`src/rtl/hazard_ctrl.sv`:
```
// hazard_ctrl: stall/flush sequencer for the 5-stage RV32 pipeline (freeze > redirect > load-use).
// Define HAZARD_PERF_CNT_EN to build the saturating stall/redirect performance counters.
module hazard_ctrl #(
    parameter int unsigned FLUSH_DEPTH = 1
) (
    input  logic        clk,
    input  logic        rst_n,
    input  logic        IMem_stall_i,
    input  logic        DMem_stall_i,
    input  logic        Redirect_i,
    input  logic        IDEX_MemRead_i,
    input  logic [4:0]  IDEX_RDaddr_i,
    input  logic [4:0]  IFID_RS1addr_i,
    input  logic [4:0]  IFID_RS2addr_i,
    output logic        PC_stall_o,
    output logic        PC_redirect_o,
    output logic        IFID_Stall_o,
    output logic        IFID_Flush_o,
    output logic        IDEX_Stall_o,
    output logic        IDEX_Flush_o,
    output logic        EXMEM_Stall_o,
    output logic        MEMWB_Stall_o,
    output logic [31:0] stall_cnt_o,
    output logic [31:0] flush_cnt_o
);

    // state   | meaning
    // RUN     | normal flow, load-use bubbles allowed
    // MEMWAIT | recovering from a memory freeze, behaves like RUN
    // FLUSH   | fetch flush window, cnt_q cycles left
    typedef enum logic [1:0] {
        ST_RUN     = 2'd0,
        ST_MEMWAIT = 2'd1,
        ST_FLUSH   = 2'd2
    } state_e;

    localparam logic [2:0] CNT_RELOAD = 3'(FLUSH_DEPTH - 1);

    state_e     state_q, state_d;
    logic       pend_q, pend_d;
    logic [2:0] cnt_q, cnt_d;

    logic mem_stall, load_use, eff_redir;
    logic pc_stall, pc_redirect, ifid_stall, ifid_flush;
    logic idex_stall, idex_flush, exmem_stall, memwb_stall;

    assign mem_stall = IMem_stall_i | DMem_stall_i;
    assign load_use  = IDEX_MemRead_i && (IDEX_RDaddr_i != 5'd0) &&
                       ((IDEX_RDaddr_i == IFID_RS1addr_i) || (IDEX_RDaddr_i == IFID_RS2addr_i));
    assign eff_redir = Redirect_i | pend_q;

    always_comb begin
        state_d     = state_q;
        pend_d      = pend_q;
        cnt_d       = cnt_q;
        pc_stall    = 1'b0;
        pc_redirect = 1'b0;
        ifid_stall  = 1'b0;
        ifid_flush  = 1'b0;
        idex_stall  = 1'b0;
        idex_flush  = 1'b0;
        exmem_stall = 1'b0;
        memwb_stall = 1'b0;

        if (mem_stall) begin
            pc_stall    = 1'b1;
            ifid_stall  = 1'b1;
            idex_stall  = 1'b1;
            exmem_stall = 1'b1;
            memwb_stall = 1'b1;
            if (Redirect_i) pend_d = 1'b1;
            state_d = (state_q == ST_FLUSH) ? ST_FLUSH : ST_MEMWAIT;
        end else if (eff_redir) begin
            // A redirect parked during a freeze inside the flush window also restarts the window.
            pc_redirect = 1'b1;
            ifid_flush  = 1'b1;
            idex_flush  = 1'b1;
            pend_d      = 1'b0;
            if (FLUSH_DEPTH > 1) begin
                cnt_d   = CNT_RELOAD;
                state_d = ST_FLUSH;
            end else begin
                state_d = ST_RUN;
            end
        end else if (state_q == ST_FLUSH) begin
            ifid_flush = 1'b1;
            cnt_d      = cnt_q - 3'd1;
            if (cnt_q == 3'd1) state_d = ST_RUN;
        end else begin
            state_d = ST_RUN;
            if (load_use) begin
                pc_stall   = 1'b1;
                ifid_stall = 1'b1;
                idex_flush = 1'b1;
            end
        end
    end

    always_ff @(posedge clk) begin
        if (!rst_n) begin
            state_q <= ST_RUN;
            pend_q  <= 1'b0;
            cnt_q   <= 3'd0;
        end else begin
            state_q <= state_d;
            pend_q  <= pend_d;
            cnt_q   <= cnt_d;
        end
    end

    // Held low during reset so the pipeline registers' own reset is never masked.
    assign PC_stall_o    = rst_n & pc_stall;
    assign PC_redirect_o = rst_n & pc_redirect;
    assign IFID_Stall_o  = rst_n & ifid_stall;
    assign IFID_Flush_o  = rst_n & ifid_flush;
    assign IDEX_Stall_o  = rst_n & idex_stall;
    assign IDEX_Flush_o  = rst_n & idex_flush;
    assign EXMEM_Stall_o = rst_n & exmem_stall;
    assign MEMWB_Stall_o = rst_n & memwb_stall;

`ifdef HAZARD_PERF_CNT_EN
    logic [31:0] stall_cnt_q, stall_cnt_d;
    logic [31:0] flush_cnt_q, flush_cnt_d;

    always_comb begin
        stall_cnt_d = stall_cnt_q;
        flush_cnt_d = flush_cnt_q;
        if (PC_stall_o && (stall_cnt_q != 32'hFFFF_FFFF)) stall_cnt_d = stall_cnt_q + 32'd1;
        if (PC_redirect_o && (flush_cnt_q != 32'hFFFF_FFFF)) flush_cnt_d = flush_cnt_q + 32'd1;
    end

    always_ff @(posedge clk) begin
        if (!rst_n) begin
            stall_cnt_q <= 32'd0;
            flush_cnt_q <= 32'd0;
        end else begin
            stall_cnt_q <= stall_cnt_d;
            flush_cnt_q <= flush_cnt_d;
        end
    end

    assign stall_cnt_o = rst_n ? stall_cnt_q : 32'd0;
    assign flush_cnt_o = rst_n ? flush_cnt_q : 32'd0;
`else
    assign stall_cnt_o = 32'd0;
    assign flush_cnt_o = 32'd0;
`endif

endmodule

```
`config.mk`:
```
export PLATFORM = ihp-sg13g2
export DESIGN_NAME = hazard_ctrl
export DESIGN_NICKNAME = d
export VERILOG_FILES = /design/src/rtl/hazard_ctrl.sv
export SDC_FILE = /design/constraint.sdc
export NUM_CORES = 1
export LEC_CHECK = 0
export ABC_CLOCK_PERIOD_IN_PS = 990
export BUFFER_PORTS_ARGS = -buffer_cell sg13g2_buf_4
export CAP_MARGIN = 5
export CORE_AREA = 22 22 85 88
export CTS_CLUSTER_SIZE = 7
export DETAILED_ROUTE_END_ITERATION = 7
export DIE_AREA = 0 0 107 110
export PLACE_DENSITY = 0.76
export SLEW_MARGIN = 20
export SYNTH_ARGS = -nofsm -noshare
export SYNTH_HDL_FRONTEND = slang
export SYNTH_SLANG_ARGS = --single-unit
```
`constraint.sdc`:
```
create_clock -name clk -period 0.99 [get_ports clk]
set_input_delay 0.1485 -clock clk [delete_from_list [all_inputs] [get_ports clk]]
set_output_delay 0.1485 -clock clk [all_outputs]
set_load 0.02 [all_outputs]
```
==> results of run 1 <==
Yosys cell counts (all sizes together):
master and n:
nand2 1, a22oi 1, nor2 6, inv 2, nand4 2, o21ai 5, or2 3, nor3 3
tiehi 1, and2 4, nor2b 2, xor2 11, xnor2 2, nand2b 4, or4 1, dfrbpq 6
nor4 2, buf 67, tielo 1
area by class of cell:
class,instances,area (um2),share of cell area [%]
Inverter,2,10.9,0.607
Tie cell,70,508,28.3
Timing Repair Buffer,32,437,24.4
Multi-Input combinational cell,47,515,28.7
Clock buffer,3,27.2,1.52
Sequential cell,6,294,16.4
state kept, by name (all words and copies together) (netlist names):
signal   cells
cnt_q        3
pend_q       1
state_q      2
worst paths after layout:
kind                                  from      endpoint  cells after the start
worst max-delay path            state_q[0]  IFID_Stall_o                      5
worst min-delay path                 rst_n      cnt_q[0]                      2
worst max register to register  state_q[0]      cnt_q[2]                      6
worst min register to register  state_q[1]    state_q[1]                      1
cells by family (layout without fill, tap and decap cells):
logic type             count (synthesis)  after routing  share of synthesized area, %
buffers and inverters                 69             37                          37.6
AND/OR/NAND/NOR                       28             28                          20.5
other                                  2             70                          1.10
XOR/XNOR                              13             13                          14.3
AO/OA/AOI/OAI                          6              6                          4.26
flip-flops                             6              6                          22.3
layer usage:
layer	vias up	share of wire [%]	wire length (um)
Metal1	330	-	-
Metal2	248	60	2370
Metal3	6	39	1540
Metal4	0	1.6	63
Metal5	-	0	0
what timing repair did:
| action | in CTS | in global routing |
|---|---|---|
| cloned | 0 | 0 |
| endpoints found under the setup margin | 3 | 7 |
| setup buffers | 3 | 0 |
| resized for setup | 0 | 1 |
| pin swaps | 2 | 4 |
power breakdown:
group	internal [uW]	switching (uW)
clock network	59.4	51.5
registers	332	1.37
logic	80.1	165
total	472	218
per-stage QoR:
stage | setup WS (ps) | hold slack [ps] | TNS (ps)
after floorplan | -11.7 | 235 | -11.7
after global placement | 21.4 | 275 | 0
after detailed placement | -15.7 | 282 | -29.7
after CTS | -81.3 | 181 | -240
after global routing | -188 | 173 | -522
final | -91.0 | 182 | -259
==> key figures, run 1 <==
Floorplan
  • Die height: 110 um
  • Core Region: 4040 um2
  • DIE WIDTH: 107 um
  • Die area: 11,800 um2
  • Initial Utilization: between 30 and 40%
  • FP Rows: 17
  • Boundary Pins: 93
  • Tap Cells: 0

Clock tree
  • CTS tree: built
  • CTS Buf Count: 3
  • CTS clock-pin slew for the worst setup and hold paths: around 40 ps
  • CTS sink cnt: 6
  • Cts hold-fix bufs: 0
  • Maximum buffer depth of the clock tree: 2
  • CTS H-Tree Depth: 1
  • Clk Latency, worst-skew pair: ~140 ps
  • CTS Root Cell: buf_2

Synthesis
  • Number of synthesis warnings: 1
  • Distinct cells, synth: 21
  • Mapped cell area: 1320 um2
  • Yosys reg bits: 6
  • Syn Inst Count: 124
  • Syn_area_per_cell: about 11 um2
  • Post-synth top area cell: buf_1
  • Synth top area share: 36.8%
  • Register area share after synthesis: 22.3%
  • Top post-synthesis cells by area: buf_1 (37%), dfrbpq_1 (22%), xor2_1 (12%)

Finish
  • Non-Filler Instances: 160
  • Post-route cell area: 1790 um2
  • Layout net count: 183
  • Most frequent cells in the layout: tielo (64), buf_4 (28), xor2_1 (11)
  • Final core utilization: between 40% and 50%
  • ANT cells: 0
  • Share of layout cells above drive strength 1: 21.3%
  • Fill count: 260
  • Commonest non-fill, non-tap cell in the layout: tielo
  • P&R area growth vs syn: 35.7%

Place
  • Placed cell areas: 1750 um2
  • GPL Wtd Cong: 0.569
  • Port Buf Inserts: 28
  • Detailed placement HPWL: about 3700 um
  • Post-placement cell count: about 160

GRT
  • Largest net degree at the start of global routing: 9
  • Metal2 usage: 12.7%
  • Grt Metal3 use: 6.34%
  • Initial antenna violation count: 0
  • Gr busiest metal: Metal2
  • First-pass GRT wire length: 5350 um
  • Vias in the first global route: 642
  • Metal4 Track Usage GR: 0%
  • Total Routing Usage GR: 4.57%
  • Global route overflow: 0

Critical path
  • Worst Path Buf+Inv: 1
  • Type of destination of the critical path: output pin
  • CP delay by family, top: simple AND/OR/NAND/NOR gates
  • Cell Chain, Critical Path: nand2b_2 -> and2_1 -> nand4_1 -> o21ai_1 -> buf_4
  • CP Class: register to output pin
  • Worst EP required: about 840 ps
  • Crit path max-delay cell type: dfrbpq_1
  • Worst Setup Start Kind: register
  • R2R Setup Slk: roughly 50 ps
  • WP data arrival: 930 ps
  • Worst-path fanout max: 2
  • Max stage delay on crit path: approximately 190 ps

Pwr
  • Post-route total power: 690 uW
  • Leak Pwr: 0.147 uW
  • P per Cell Area: slightly below 400 nW/um2
  • Peak VDD IR: 1.06 mV

Route
  • Post-Route WL: approximately 4000 um
  • Drt wl/cell: ~25 um
  • 1st-pass router iterations: 4
  • Vias: 584
  • First DRT Iteration DRCs: 36
  • Vias per inst: about 3.7
  • DRC: 0
  • Post-DRT Antenna Nets: 0

Timing
  • Pins over their fanout limit: 0
  • Final Hold Viols: 0
  • Worst relative slew slack: 88.9%
  • Fin crit share: 109%
  • Worst slew pin tran: 277 ps
  • Unrepaired setup endpoints after global routing: yes
  • Clock skew: about 1.2 ps
  • Setup ws final: -91.0 ps
  • Count of final setup violators: 3
  • Fmax: 925 MHz
  • Min Tclk post-route: 1080 ps
  • Slew Viols, Final: 0

Status
  • Status: finished with violations
  • Failing checks: setup timing

Hold path
  • Hold Path Class: primary input to register

Flow run
  • Max-cap viol count: 0
Power figures use the tool's default switching activity.
==> inputs of run 2 (changes only) <==
Settings changed: PLACE_DENSITY 0.76 to 0.75.
==> run 2 against run 1 <==
- the run still ends with setup timing unresolved
- combinational power hardly changed
- sequential share of layout area about the same
- hold slack improved by 1.9 ps
- power fell by 0.12%
- die area stayed put
- global-route usage is essentially flat
- clock-buffer cell count unchanged
- design area shrank 0.10%
- via count down 1.4%
- maximum frequency is 0.44% lower
- first-iteration DRC count down 81%
- setup slack worse by 4.8 ps
==> key figures, run 2 (synthesis gave the netlist of run 1 again) <==
Status
  • Status: finished with violations
  • Failing checks: setup timing

Critical path
  • Worst R2R Start: state_q[0]
  • Worst Path Buf+Inv: 1
  • Crit path max-delay cell type: dfrbpq_1
  • Worst-path fanout max: 3
  • WP data arrival: 940 ps
  • Worst R2R End: cnt_q[2]
  • CP Class: register to output pin
  • CP delay by family, top: simple AND/OR/NAND/NOR gates
  • Max stage delay on crit path: 190 ps
  • R2R cell count: 5
  • Worst EP required: between 800 and 900 ps
  • Type of destination of the critical path: output pin
  • R2R Setup Slk: 110 ps
  • Cell Chain, Critical Path: nand2b_2 -> and2_1 -> nand4_1 -> o21ai_1 -> buf_4
  • Worst Setup Start Kind: register

Pwr
  • P per Cell Area: 385 nW/um2
  • Seq pwr share: 48.5%
  • Peak VDD IR: 1.73 mV
  • Net switching fraction of the power: 31.4%
  • Switch Pwr: 216 uW
  • Clk pwr share: 15.9%
  • Internal: around 470 uW
  • Combinational cell fraction of total power: 35.6%
  • Leak Pwr: 0.148 uW

Timing
  • Hold WS: 184 ps
  • Worst relative slew slack: 90.5%
  • Clock skew: approximately 0.52 ps
  • Final Hold Viols: 0
  • Min Tclk post-route: 1090 ps
  • Fmax: 921 MHz
  • Pins over their fanout limit: 0
  • Worst slew pin tran: 238 ps
  • Fin crit share: 110%
  • Slew Viols, Final: 0
  • Setup ws final: -95.8 ps
  • Unrepaired setup endpoints after global routing: yes
  • Count of final setup violators: 3

GRT
  • Total Routing Usage GR: 4.53%
  • Global route overflow: 0
  • First-pass GRT wire length: approximately 5200 um
  • Largest net degree at the start of global routing: 9
  • Vias in the first global route: 649
  • Initial antenna violation count: 0

Route
  • Post-DRT Antenna Nets: 0
  • Post-Route WL: approximately 3900 um
  • Wire length on Metal2: 2210 um
  • First DRT Iteration DRCs: 7
  • Vias: around 580
  • WL Metal3: 1560 um
  • Uppermost routed layer: Metal4
  • 1st-pass router iterations: 4
  • Drt wl/cell: 24.1 um
  • Vias per inst: 3.60
  • DRC: 0
  • Metal4 wire len: between 80 and 90 um

Floorplan
  • Die area: 11,800 um2
  • Initial Utilization: 32.7%
  • Tap Cells: 0
  • Core Region: 4040 um2
  • DIE WIDTH: 107 um
  • Die height: about 110 um
  • FP Rows: 17
  • Boundary Pins: 93

Place
  • Post-placement cell count: 155
  • GPL Wtd Cong: ~0.55
  • Detailed placement HPWL: 3630 um
  • Placed cell areas: 1750 um2
  • Port Buf Inserts: 28

Clock tree
  • CTS Root Cell: buf_2
  • CTS tree: built
  • CTS clock-pin slew for the worst setup and hold paths: 40 ps
  • CTS resizes: 0
  • CTS Buf Count: 3
  • CTS H-Tree Depth: 1
  • Clk Latency, worst-skew pair: 140 ps
  • Maximum buffer depth of the clock tree: 2
  • Cts hold-fix bufs: 0
  • CTS sink cnt: 6

Finish
  • P&R area growth vs syn: 35.6%
  • Fill count: between 200 and 300
  • Commonest non-fill, non-tap cell in the layout: tielo
  • Final core utilization: between 40% and 50%
  • Max reg flops: 3
  • Non-Filler Instances: 160
  • Biggest regs: cnt_q (3), state_q (2), pend_q (1)
  • Register area: 294 um2
  • Most frequent cells in the layout: tielo (64), buf_4 (28), xor2_1 (11)
  • Multi-input gate area: 515 um2
  • Post-route cell area: 1790 um2
  • Share of layout cells above drive strength 1: 20.6%
  • Layout net count: about 180
  • ANT cells: 0
  • Largest Register: cnt_q

Hold path
  • Hold Path Origin: rst_n
  • Hold Path Class: primary input to register
  • Endpoint of the worst hold path: cnt_q[0]
  • Hold Path Depth: 2

Flow run
  • Max-cap viol count: 0
-- run 2: worst register-to-register path: stages (launching register included) --
cell	delay, ps
dfrbpq_1	180
nand2b_2	120
buf_1	110
nor4_2	140
xor2_1	130
and2_1	90
-- run 2: power by group through the flow --
stage	Sequential, uW	Clock (uW)	Combinational, uW
5_1_grt	334	125	268
3_3_place_gp	337	0	226
4_1_cts	334	115	230
3_5_place_dp	338	0	228
2_1_floorplan	337	0	200
6_report	334	110	245
-- run 2: area by class of cell --
type | instances | share of cell area, %
clock buffer | 3 | 1.52
timing repair buffer | 32 | 24.3
multi-input combinational | 47 | 28.8
tie | 70 | 28.4
sequential | 6 | 16.4
inverter | 2 | 0.608
-- run 2: what timing repair did --
item,4_1_cts,5_1_grt
setup buffers,1,1
setup endpoints to repair,3,3
pin swaps,2,2
-- run 2: worst max-delay path by stage --
stage                     start          to  depth (start not counted)
2_1_floorplan        state_q[0]  PC_stall_o                          5
3_3_place_gp   IDEX_RDaddr_i[3]  PC_stall_o                          6
3_5_place_dp   IDEX_RDaddr_i[3]  PC_stall_o                          6
4_1_cts              state_q[0]  PC_stall_o                          5
5_1_grt              state_q[0]  PC_stall_o                          5
6_report             state_q[0]  PC_stall_o                          5
-- run 2: stage by stage --
step | TNS [ps] | setup slack [ps] | total power, uW
3_5_place_dp | 0 | 1.07 | 566
6_report | -192 | -95.8 | 689
3_3_place_gp | 0 | 15.6 | 563
4_1_cts | -225 | -104 | 679
2_1_floorplan | -11.7 | -11.7 | 537
5_1_grt | -416 | -157 | 727
-- run 2: layer usage --
metal | global-route usage (%) | vias to the layer above
Metal5 | 0 | -
Metal4 | 0 | 0
Metal3 | 6.46 | 10
Metal2 | 12.3 | 235
Metal1 | - | 331
==> inputs of run 3 (changes only) <==
Settings changed: CORE_AREA 22 22 85 88 to 25 25 88 91, DIE_AREA 0 0 107 110 to 0 0 113 116, GPL_TIMING_DRIVEN set to 0.
==> run 3 against run 2 <==
- the flow still finishes with violations (setup timing)
- via count is 28% higher
- global-route usage rose by 0.051 points
- sequential cell count did not move
- non-clock buffer count rose by 65
- register-to-register slack hardly changed
- clock power barely moved
- core utilization increased by 13 points
- combinational power up 24%
- critical path type unchanged
- critical endpoint is now IDEX_Flush_o
- largest cell class is now non-clock buffers
- largest power group unchanged
==> key figures, run 3 (synthesis gave the netlist of run 1 again) <==
Status
  • Status: finished with violations
  • Failing checks: setup timing

Timing
  • Unrepaired setup endpoints after global routing: yes
  • Setup TNS Final: -237 ps
  • Pins over their fanout limit: 0
  • Fmax: approximately 920 MHz
  • Fin crit share: 110%
  • Clock skew: 0.960 ps
  • Slew Viols, Final: 0
  • Setup ws final: -101 ps
  • Worst slew pin tran: ~230 ps
  • Final Hold Viols: 0
  • Worst relative slew slack: between 90% and 100%
  • Min Tclk post-route: 1090 ps
  • Hold WS: 179 ps
  • Count of final setup violators: 3

Clock tree
  • CTS Buf Count: 3
  • Maximum buffer depth of the clock tree: 2
  • CTS sink cnt: 6
  • Clk Latency, worst-skew pair: 140 ps
  • CTS Root Cell: buf_2
  • CTS H-Tree Depth: 1
  • CTS clock-pin slew for the worst setup and hold paths: 40 ps
  • Cts hold-fix bufs: 0
  • CTS tree: built

Pwr
  • Post-route total power: 749 uW
  • Leak Pwr: 0.117 uW
  • Peak VDD IR: 3.10 mV
  • P per Cell Area: around 330 nW/um2

Critical path
  • Worst-path fanout max: 5
  • WP data arrival: 940 ps
  • R2R Setup Slk: 120 ps
  • Worst EP required: around 840 ps
  • Type of destination of the critical path: output pin
  • Worst Setup Start Kind: register
  • CP Class: register to output pin

Floorplan
  • Core Region: 4010 um2
  • Boundary Pins: 93
  • Initial Utilization: between 30% and 40%
  • FP Rows: 17
  • Die area: roughly 13,000 um2
  • Die height: around 120 um
  • Tap Cells: 0
  • DIE WIDTH: 113 um

Finish
  • Register area: 294 um2
  • Multi-input gate area: 519 um2
  • Commonest non-fill, non-tap cell in the layout: buf_1
  • Final core utilization: 56.8%
  • Non-Filler Instances: 225
  • Biggest regs: cnt_q (3), state_q (2), pend_q (1)
  • Fill count: roughly 250
  • ANT cells: 0
  • P&R area growth vs syn: 72.5%
  • Largest Register: cnt_q
  • Most frequent cells in the layout: buf_1 (67), tielo (64), buf_4 (27)
  • Share of layout cells above drive strength 1: 16.0%
  • Layout net count: approximately 250
  • Max reg flops: 3

GRT
  • Initial antenna violation count: 0
  • Vias in the first global route: 833
  • Total Routing Usage GR: 4.58%
  • First-pass GRT wire length: 6200 um
  • Global route overflow: 0
  • Largest net degree at the start of global routing: 9

Flow run
  • Max-cap viol count: 0

Place
  • Port Buf Inserts: 28
  • Post-placement cell count: 220
  • Detailed placement HPWL: between 4000 and 5000 um
  • GPL Wtd Cong: 0.564

Route
  • DRC: 0
  • Post-DRT Antenna Nets: 0
  • First DRT Iteration DRCs: 14
  • Post-Route WL: 4330 um
  • 1st-pass router iterations: 4
  • Vias: approximately 740
  • Vias per inst: around 3.3
  • Drt wl/cell: 19.2 um

Hold path
  • Hold Path Class: primary input to register
[run 3: cell count changes in the layout (fill, tap and decap cells not counted)]
cell,delta
buf_1,+63
buf_2,+2
buf_4,-1
buf_8,+1
nor2_1,-1
nor2_2,+1
[run 3: cell type report]
| cell class | instances | area share, % |
|---|---|---|
| tie cells | 70 | 22.3 |
| plain buffers | 67 | 21.4 |
| repair buffers | 30 | 18.9 |
| clock buffers | 3 | 1.19 |
| inverters | 2 | 0.478 |
| flip-flops and latches | 6 | 12.9 |
| multi-input cells | 47 | 22.8 |
[run 3: path summary, 6_finish.rpt]
kind              depth (start not counted)       start      endpoint
setup / recovery                          6  state_q[0]  IDEX_Flush_o
hold / removal                            2       rst_n      cnt_q[0]
hold reg to reg                           1  state_q[1]    state_q[1]
setup reg to reg                          4      pend_q      cnt_q[2]
[run 3: what timing repair did]
action                                  CTS  global route
gates resized for setup                   3             0
pin swaps                                 1             0
setup buffers                             2             0
endpoints found under the hold margin     0             0
endpoints found under the setup margin    3             3
[run 3: stage by stage]
stage | instance area, um2 | worst slack, ps
floorplan | 1820 | -11.7
finish | 2280 | -101
detailed placement | 2220 | -56.6
global route | 2280 | -205
CTS | 2280 | -115
global placement | 2220 | -48.1
[run 3: critical path, cell delays in order, from the launching register on]
cell and delay, ps:
dfrbpq_1 180, nand2b_2 90, buf_2 100, nand4_1 110, nand2b_1 100, o21ai_1 90
buf_4 130
[run 3: power by group]
part | internal [uW] | total [uW] | switching (uW)
combinational | 125 | 304 | 179
clock | 59.4 | 111 | 51.2
sequential | 332 | 334 | 1.36
total | 516 | 749 | 232
[run 3: per-layer routing]
metal,wire length (um),global-route usage (%)
Metal2,2340,10.5
Metal3,1960,8.01
Metal4,27,0
Metal5,0,0
